File: config.mk
export PLATFORM = asap7
export DESIGN_NAME = encrypt_scheduler
export DESIGN_NICKNAME = d
export VERILOG_FILES = /design/src/rtl/encrypt_scheduler.sv
export SDC_FILE = /design/constraint.sdc
export NUM_CORES = 1
export LEC_CHECK = 0
export BUFFER_PORTS_ARGS = -buffer_cell BUFx2_ASAP7_75t_R
export CORE_UTILIZATION = 50
export CORNER = BC
export CTS_CLUSTER_SIZE = 24
export DETAILED_ROUTE_END_ITERATION = 16
export PLACE_DENSITY = 0.77
export REMOVE_ABC_BUFFERS = 1
export SKIP_CTS_REPAIR_TIMING = 1
export SLEW_MARGIN = 20
export SYNTH_ARGS = -nofsm -noshare
export SYNTH_HDL_FRONTEND = slang
export SYNTH_SLANG_ARGS = --single-unit
File: constraint.sdc
# times in ps, capacitances in fF
create_clock -name clk -period 215 [get_ports clk]
set_clock_uncertainty 20 [all_clocks]
set_input_delay 21.5 -clock clk [delete_from_list [all_inputs] [get_ports clk]]
set_output_delay 21.5 -clock clk [all_outputs]
set_load 5 [all_outputs]
File: src/rtl/encrypt_scheduler.sv
// encrypt_scheduler
//   Shares one 8-bit encrypter datapath between two byte requesters.
//   It arbitrates round-robin, holds the private key, and registers each
//   result in an output stage with a valid/ready handshake.
//
// Ports
//   clk, reset            rising-edge clock, async active-high reset
//   keyLoad, keyIn        load a new private key (blocks grants that cycle)
//   req0Valid/Data/Ready  requester 0 byte handshake (Ready combinational)
//   req1Valid/Data/Ready  requester 1 byte handshake (Ready combinational)
//   outValid/Data/Src     registered encrypted byte and its requester index
//   outReady              downstream accepts outData
//   byteCount             bytes granted since reset, wraps at 8 bits
//
// Configuration macro
//   KEY_ROLL_EN  when defined, the key rotates left by one after every grant
//                (keyLoad still wins); otherwise it changes only on keyLoad.

module encrypt_byte (
   input  logic [7:0] msg,
   input  logic [7:0] key,
   output logic [7:0] enc
);
   logic [7:0] perm;

   always_comb begin
      perm[0] = ~msg[0];
      perm[1] =  msg[3];
      perm[2] = ~msg[2];
      perm[3] =  msg[5];
      perm[4] = ~msg[4];
      perm[5] =  msg[1];
      perm[6] = ~msg[6];
      perm[7] =  msg[7];
      enc     = perm ^ key;
   end
endmodule

// state | meaning
// EMPTY | output register holds nothing, outValid = 0
// FULL  | output register holds a result, outValid = 1
module encrypt_scheduler (
   input  logic       clk,
   input  logic       reset,
   input  logic       keyLoad,
   input  logic [7:0] keyIn,
   input  logic       req0Valid,
   input  logic [7:0] req0Data,
   output logic       req0Ready,
   input  logic       req1Valid,
   input  logic [7:0] req1Data,
   output logic       req1Ready,
   output logic       outValid,
   output logic [7:0] outData,
   output logic       outSrc,
   input  logic       outReady,
   output logic [7:0] byteCount
);
   localparam logic [0:0] EMPTY = 1'b0;
   localparam logic [0:0] FULL  = 1'b1;

   logic [0:0] state;
   logic [7:0] key;
   logic       rr_ptr;
   logic       can_accept;
   logic       grant;
   logic       grant_idx;
   logic [7:0] grant_data;
   logic [7:0] enc_data;

   // A key load takes the whole cycle so the next byte sees the new key.
   always_comb begin
      can_accept = ((state == EMPTY) || outReady) && !keyLoad;
      grant      = 1'b0;
      grant_idx  = 1'b0;
      if (can_accept) begin
         if (req0Valid && req1Valid) begin
            grant     = 1'b1;
            grant_idx = rr_ptr;
         end else if (req0Valid) begin
            grant     = 1'b1;
            grant_idx = 1'b0;
         end else if (req1Valid) begin
            grant     = 1'b1;
            grant_idx = 1'b1;
         end
      end
      req0Ready  = grant && !grant_idx;
      req1Ready  = grant &&  grant_idx;
      grant_data = grant_idx ? req1Data : req0Data;
   end

   encrypt_byte u_encrypt_byte (
      .msg (grant_data),
      .key (key),
      .enc (enc_data)
   );

   always_ff @(posedge clk or posedge reset) begin
      if (reset) begin
         state     <= EMPTY;
         outData   <= 8'h00;
         outSrc    <= 1'b0;
         byteCount <= 8'h00;
         rr_ptr    <= 1'b0;
      end else begin
         if (grant) begin
            state     <= FULL;
            outData   <= enc_data;
            outSrc    <= grant_idx;
            byteCount <= byteCount + 8'd1;
            rr_ptr    <= ~grant_idx;
         end else if ((state == FULL) && outReady) begin
            state <= EMPTY;
         end
      end
   end

   always_ff @(posedge clk or posedge reset) begin
      if (reset) begin
         key <= 8'h00;
      end else if (keyLoad) begin
         key <= keyIn;
`ifdef KEY_ROLL_EN
      end else if (grant) begin
         key <= {key[6:0], key[7]};
`endif
      end
   end

   assign outValid = (state == FULL);
endmodule
==> impl_metrics.tcl, run 1 <==
set metrics [dict create \
    routabilityCongestion 0.498 \
    fmax_mhz 4720 \
    whs_endpoint "outData[5]$_DFFE_PP0P_" \
    dpl.hpwl_um 330 \
    r2r_setup_slack_ps 18 \
    worst-path-max-fanout 7 \
    r2r_end "byteCount[7]$_DFFE_PP0P_" \
    utilization_pct 71.7 \
    vias_per_cell 5.41 \
    first_global_vias 1742 \
    post-route-drc-count 0 \
    synthDistinctLibCells 26 \
    nets 331 \
    critPathRequiredTime_ps 174 \
    dr_wl_m3_um 220 \
    rsz0062_at_grt "true" \
    port_buffers 49 \
    crit_path_end_kind "output pin" \
    tritoncts "done" \
    netlist_area_um2 23.9 \
    critPathKind "reg2out" \
    regToRegStartpoint "byteCount[0]$_DFFE_PP0P_" \
    hold_violations 0 \
    io_pins 50 \
    cts_root_buf "BUFx2" \
    cts_buffer_depth 2 \
    cap_violations 0 \
    min_path_type "in2reg" \
    cp-start-kind "flop" \
    clkLatencyLatePin_ps 37 \
    netlist_instances 187 \
    wl_m2_um 160 \
    worstHoldStart "req0Data[1]" \
    h-tree-depth 1 \
    dp_worst_setup_slack_ps 19.9 \
    area_delta_synth_final_pct 38.9 \
    setup_viol 0 \
    grt_pass1_wl_um 702 \
    drive_gt1_share_pct 48.3 \
    die_y_um 8.91 \
    firstDrtPassIters 3 \
    hold-path-cell-count 4 \
    synth-seq-area-share_pct 42.8 \
    yosysWarnings 1 \
    p_leak_nw 18.1 \
    m4_length_um 38 \
    start_util_pct 51.6 \
    die-area_um2 79.4 \
    vias 1895 \
    wire_per_inst_um 1.28 \
    clkTransAtPathRegs_ps 32 \
    power.density_nw_per_um2 20000 \
    relSlewSlack_pct 80.4 \
    grt_max_degree 28 \
    syn_avg_cell_area_um2 0.128 \
    crit_arrival_ps 170 \
    fin_ws_ps 3.07 \
    ys_async_sr_fraction_pct 100 \
    grtUsageTotal_pct 6.82 \
    min_period_over_period_pct 98.6 \
    ys.flop_type "DFFASRHQNx1" \
    clock-sinks 27 \
    vdd_drop_max_uv 4040 \
    num_rows 25 \
    drtIter0Drc 33 \
    ant_nets 0 \
    num_antenna_cells 0 \
    status "finished clean" \
    reg2reg_depth 4 \
    cts_buffers 3 \
    finalMaxSlewViolations 0 \
    period_needed_ps 212 \
    worst_pin_slew_ps 62.6 \
    synth_seq_cells 27 \
    core-area_um2 46.3 \
    grt_remaining_overflow 0 \
    routed_wirelength_um 449 \
    die_w_um 8.91 \
]
-- cells in the mapped netlist (4+ instances only) --
| cell | n | area, µm² |
|---|---|---|
| DFFASRHQNx1 | 27 | 10.2 |
| BUFx2 | 4 | 0.292 |
| AND2x2 | 8 | 0.700 |
| AND3x1 | 33 | 2.89 |
| AOI211x1 | 4 | 0.700 |
| OA211x2 | 16 | 1.87 |
| OR3x2 | 4 | 0.408 |
| XNOR2x2 | 4 | 0.642 |
| NAND2x1 | 8 | 0.700 |
| INVx1 | 44 | 1.92 |
| OA21x2 | 9 | 0.919 |
-- cells by family (layout without fill, tap and decap cells) --
| logic type | count (synthesis) | count (layout) | synth area share, % |
|---|---|---|---|
| flops | 27 | 27 | 42.8 |
| xor+xnor | 6 | 6 | 4.15 |
| other cells | 1 | 27 | 0.183 |
| simple gates | 65 | 65 | 24.8 |
| buf+inv | 54 | 141 | 11.3 |
| compound gates | 34 | 34 | 16.7 |
-- flip-flops by register name, indices dropped and copies added, names as in the netlist --
name / cells
byteCount: 8
key: 8
outData: 8
outSrc: 1
outValid: 1
rr_ptr: 1
-- layout make-up --
cell class / instances / area (µm²)
Tie cell: 27 / 1.18
Fill cell: 265 / 13.1
Sequential cell: 27 / 10.2
Clock buffer: 4 / 0.292
Inverter: 46 / 2.07
Timing Repair Buffer: 91 / 6.94
Tap cell: 50 / 1.46
Multi-Input combinational cell: 105 / 11.0
-- worst max path at each step --
stage,startpoint,endpoint,slack (ps),depth (start not counted)
3_3_place_gp,outValid$_DFFE_PP0P_,outData[2]$_DFFE_PP0P_,21,5
3_5_place_dp,outValid$_DFFE_PP0P_,outData[0]$_DFFE_PP0P_,20,5
6_report,outValid$_DFFE_PP0P_,req1Ready,3,4
5_1_grt,rr_ptr$_DFFE_PP0P_,req1Ready,-3,4
4_1_cts,outValid$_DFFE_PP0P_,req1Ready,-24,4
2_1_floorplan,outValid$_DFFE_PP0P_,outData[0]$_DFFE_PP0P_,23,5
-- metal layers --
layer  track usage, %  part of all wire, %  vias up
M3               13.5                   49       91
M5               3.52                  6.5        0
M6                  0                    0        0
M4               2.31                  8.5       30
M1                  -                    -      804
M2               14.1                   36      970
M7                  0                    0        -
-- metrics by stage --
step | cells | cell area (µm²) | setup TNS (ps) | hold WS (ps) | total power, mW
2_1_floorplan | 205 | 24.4 | 0 | 5.93 | 0.490
4_1_cts | 312 | 30.1 | -25.5 | -26.0 | 0.646
6_report | 350 | 33.2 | 0 | 0.905 | 0.664
3_5_place_dp | 308 | 29.8 | 0 | 17.6 | 0.568
5_1_grt | 350 | 33.2 | -3.24 | 0.535 | 0.685
3_3_place_gp | 308 | 29.8 | 0 | 17.5 | 0.566
-- power by group --
group,switching [mW],internal [mW],leakage (nW)
Sequential,0.0393,0.231,3.22
Clock,0.0556,0.0251,0.174
Combinational,0.162,0.150,14.7
-- worst max-delay path: stages (launching register included) --
cell	delay, ps
DFFASRHQNx1	55
NOR2x2	12
OR4x2	37
INVx4	11
BUFx6f	15
-- cells in the final DEF (no fill, tap or decap) --
master / n
OA21x2: 9
DFFASRHQNx1: 27
XNOR2x2: 4
OAI21x1: 1
OR4x2: 2
AND3x1: 32
OR3x4: 1
BUFx2: 84
XNOR2x1: 2
NOR2x1: 1
OR3x2: 4
OR2x2: 2
NOR2x2: 1
OR3x1: 3
BUFx3: 8
OR4x1: 2
AND3x4: 1
BUFx4f: 1
INVx2: 1
AND2x2: 8
AOI211x1: 4
TIEHIx1: 27
INVx1: 44
INVx4: 1
AOI21x1: 1
NAND2x1: 8
BUFx6f: 2
OA211x2: 16
AO21x1: 3
(Power assumes the default switching activity.)
==> inputs of run 2 (changes only) <==
Clock period 215 ps to 200 ps, I/O delays scaled along.
==> impl_metrics.tcl, run 2 (synthesized netlist as in run 1, its figures left out) <==
set metrics [dict create \
    dpl.hpwl_um 344 \
    first_global_vias 1699 \
    die-area_um2 79.4 \
    min_period_over_period_pct 107 \
    grt_remaining_overflow 0 \
    clock-sinks 27 \
    utilization_pct 73.8 \
    wl_m2_um 180 \
    start_util_pct 51.6 \
    clkTransAtPathRegs_ps 37 \
    grtUsageTotal_pct 6.98 \
    tritoncts "done" \
    nets 341 \
    setup_viol 7 \
    clockPowerShare_pct 15.7 \
    post-route-drc-count 0 \
    num_antenna_cells 0 \
    grt_max_degree 28 \
    crit_path_end_kind "output pin" \
    layout_commonest_cell "BUFx2" \
    firstDrtPassIters 2 \
    area_delta_synth_final_pct 43.0 \
    grt_pass1_wl_um 711 \
    final_cell_mix "BUFx2, INVx1, AND3x1, DFFASRHQNx1, TIEHIx1" \
    reg2reg_depth 6 \
    worst_pin_slew_ps 62.9 \
    rsz0062_at_grt "true" \
    fmax_mhz 4650 \
    pwr-share-seq_pct 37.7 \
    drive_gt1_share_pct 50.3 \
    vdd_drop_max_uv 3870 \
    crit_arrival_ps 175 \
    r2r_end "outData[4]$_DFFE_PP0P_" \
    cts_buffer_depth 2 \
    num_rows 25 \
    internal_power_mw 0.475 \
    port_buffers 49 \
    dr_wl_m3_um 251 \
    fin_ws_ps -14.9 \
    dp_worst_setup_slack_ps 4.36 \
    cp-start-kind "flop" \
    share_comb_of_total_power_pct 46.6 \
    r2r_setup_slack_ps -2 \
    h-tree-depth 1 \
    failed_checks "setup timing" \
    worst-path-max-fanout 6 \
    path_buf_inv 2 \
    power.density_nw_per_um2 22300 \
    m4_length_um 35 \
    critPathRequiredTime_ps 160 \
    cpPeakStageDelay_ps 57 \
    hold_ws_ps 0.512 \
    wire_per_inst_um 1.38 \
    p_leak_nw 18.9 \
    swShare_pct 37.6 \
    cap_violations 0 \
    finalMaxSlewViolations 0 \
    core-area_um2 46.3 \
    cp_slowest_cell "DFFASRHQNx1" \
    clkLatencyLatePin_ps 40 \
    hold_violations 0 \
    cp_top_family "flip-flops" \
    fin_total_pwr_mw 0.762 \
    regToRegStartpoint "outValid$_DFFE_PP0P_" \
    critPathKind "reg2out" \
    status "finished with violations" \
    routed_wirelength_um 495 \
    vias_per_cell 5.64 \
    die_y_um 8.91 \
    crit_chain "NOR2x2, OR4x2, INVx4, BUFx6f" \
    placed_cell_area_um2 30.0 \
    routabilityCongestion 0.516 \
    timing.critical_path.from "outValid$_DFFE_PP0P_" \
    cts_buffers 3 \
    vias 2031 \
    cts_root_buf "BUFx2" \
    period_needed_ps 215 \
    min_path_type "in2async" \
    final_area_um2 34.2 \
    io_pins 50 \
    reg.largest.list "byteCount (8), key (8), outData (8)" \
    drtIter0Drc 28 \
    ant_nets 0 \
    relSlewSlack_pct 80.3 \
    die_w_um 8.91 \
    p_sw_mw 0.287 \
]
run 2: worst max-delay path by stage:
stage	end	slack [ps]	cells after the start
after global routing	req1Ready	-20	4
final	req1Ready	-15	4
after floorplan	outData[0]$_DFFE_PP0P_	8	5
after global placement	outData[4]$_DFFE_PP0P_	6	5
after detailed placement	outData[0]$_DFFE_PP0P_	4	5
after CTS	req1Ready	-39	4
run 2: cell type report:
type,instances,area (µm²)
Sequential cell,27,10.2
Clock buffer,4,0.452
Tie cell,27,1.18
Fill cell,251,12.1
Timing Repair Buffer,101,7.73
Multi-Input combinational cell,105,11.0
Tap cell,50,1.46
Inverter,46,2.07
run 2: power by group through the flow:
stage	sequential, mW	clock (mW)	combinational (mW)
2_1_floorplan	0.290	0	0.236
3_3_place_gp	0.292	0	0.323
3_5_place_dp	0.293	0	0.326
4_1_cts	0.288	0.118	0.327
5_1_grt	0.291	0.125	0.369
6_report	0.287	0.119	0.355
run 2: worst min-delay path, stage by stage:
cell	delay, ps
BUFx2	11
BUFx2	12
BUFx2	12
INVx1	5
BUFx3	30
run 2: metal layers:
| metal | part of all wire [%] | GRT usage (%) | up-vias |
|---|---|---|---|
| M1 | - | - | 824 |
| M7 | 0 | 0 | - |
| M6 | 0 | 0 | 0 |
| M4 | 7.1 | 2.52 | 31 |
| M5 | 5.5 | 3.52 | 0 |
| M2 | 36 | 15.0 | 1080 |
| M3 | 51 | 13.3 | 96 |
run 2: through the flow:
stage / std cells / setup TNS, ps
6_report: 360 / -28.2
2_1_floorplan: 205 / 0
3_3_place_gp: 311 / 0
3_5_place_dp: 311 / 0
4_1_cts: 315 / -62.2
5_1_grt: 360 / -53.4
==> inputs of run 3 (changes only) <==
Settings changed: CORE_UTILIZATION 50 to 53, PLACE_DENSITY 0.77 to 0.81, SETUP_SLACK_MARGIN from default to 10.0.
==> impl_metrics.tcl, run 3 (synthesized netlist as in run 1, its figures left out) <==
set metrics [dict create \
    vias 1990 \
    clkTransAtPathRegs_ps 33 \
    cap_violations 0 \
    m3_usage_pct 14.0 \
    worst_pin_slew_ps 59.9 \
    core-area_um2 43.0 \
    first_global_vias 1689 \
    nets 336 \
    m2_usage_pct 15.6 \
    relSlewSlack_pct 81.3 \
    setup_viol 5 \
    finalSetupTns_ps -20.7 \
    ant_nets 0 \
    area_delta_synth_final_pct 40.5 \
    fmax_mhz 4680 \
    critPathKind "reg2out" \
    grtUsageTotal_pct 7.17 \
    num_antenna_cells 0 \
    grt_remaining_overflow 0 \
    num_rows 24 \
    crit_path_end_kind "output pin" \
    firstDrtPassIters 3 \
    r2r_setup_slack_ps -0.8 \
    min_path_type "in2reg" \
    routabilityCongestion 0.512 \
    clkLatencyLatePin_ps 37 \
    crit_arrival_ps 174 \
    tritoncts "done" \
    grt_pass1_wl_um 708 \
    finalMaxSlewViolations 0 \
    h-tree-depth 1 \
    clock-sinks 27 \
    seq_area_um2 10.2 \
    port_buffers 49 \
    period_needed_ps 214 \
    failed_checks "hold timing, setup timing" \
    grt_util_m4_pct 1.93 \
    post-route-drc-count 0 \
    grt.busiest_layer "M2" \
    cp-start-kind "flop" \
    critPathRequiredTime_ps 160 \
    nFillCells 237 \
    worst-path-max-fanout 6 \
    rsz0062_at_grt "true" \
    cts_root_buf "BUFx2" \
    drtIter0Drc 52 \
    min_period_over_period_pct 107 \
    routed_wirelength_um 488 \
    grt_max_degree 28 \
    die_w_um 8.71 \
    cts_buffer_depth 2 \
    p_leak_nw 18.5 \
    multi_input_area_um2 11.0 \
    reg.largest.list "byteCount (8), key (8), outData (8)" \
    hold_violations 1 \
    vias_per_cell 5.64 \
    drive_gt1_share_pct 49.5 \
    die-area_um2 75.9 \
    power.density_nw_per_um2 21700 \
    layout_commonest_cell "BUFx2" \
    vdd_drop_max_uv 4260 \
    fin_ws_ps -13.5 \
    utilization_pct 78.0 \
    die_y_um 8.71 \
    hold_ws_ps -0.648 \
    io_pins 50 \
    dp_worst_setup_slack_ps 5.19 \
    final_cell_mix "BUFx2, INVx1, AND3x1, DFFASRHQNx1, TIEHIx1" \
    dpl.hpwl_um 344 \
    status "finished with violations" \
    start_util_pct 55.5 \
    wire_per_inst_um 1.38 \
    cts_buffers 3 \
]
==> run 3: layout make-up <==
class / instances / share of cell area, %
inverter: 46 / 6.17
sequential: 27 / 30.5
tap: 48 / 4.17
timing repair buffer: 96 / 21.9
multi-input combinational: 105 / 32.9
clock buffer: 4 / 0.868
tie: 27 / 3.52
==> run 3: worst paths after layout <==
kind / start / endpoint / cells past startpoint
min in group asynchronous: reset / rr_ptr$_DFFE_PP0P_ / 5
max: outValid$_DFFE_PP0P_ / req1Ready / 4
max in group asynchronous: reset / outData[0]$_DFFE_PP0P_ / 5
min: req1Data[5] / outData[3]$_DFFE_PP0P_ / 4
min reg2reg: byteCount[7]$_DFFE_PP0P_ / byteCount[7]$_DFFE_PP0P_ / 2
max reg2reg: outValid$_DFFE_PP0P_ / outData[0]$_DFFE_PP0P_ / 6
==> run 3: metrics by stage <==
step | hold slack [ps] | instance area [µm²] | power, mW | cells
after floorplan | 4.43 | 24.4 | 0.527 | 205
after global placement | 16.0 | 29.9 | 0.616 | 309
after detailed placement | 16.1 | 29.9 | 0.619 | 309
after CTS | -26.9 | 30.2 | 0.701 | 313
after global routing | -0.840 | 33.6 | 0.751 | 353
final | -0.648 | 33.6 | 0.729 | 353
==> run 3: worst max-delay path, stage by stage (launching register included) <==
cell and delay, ps:
DFFASRHQNx1 57, NOR2x2 13, OR4x2 39, INVx4 11
BUFx6f 15
==> run 3: layer usage <==
layer | up-vias | wire, µm
M1 | 814 | -
M2 | 1032 | 171
M3 | 107 | 245
M4 | 37 | 38
M5 | 0 | 33
M6 | 0 | 0
M7 | - | 0
==> run 3: power by group <==
part	internal (mW)	leakage (nW)	switching, mW	total (mW)
sequential	0.249	3.22	0.0386	0.287
clock	0.0270	0.174	0.0612	0.0881
combinational	0.170	15.1	0.183	0.353
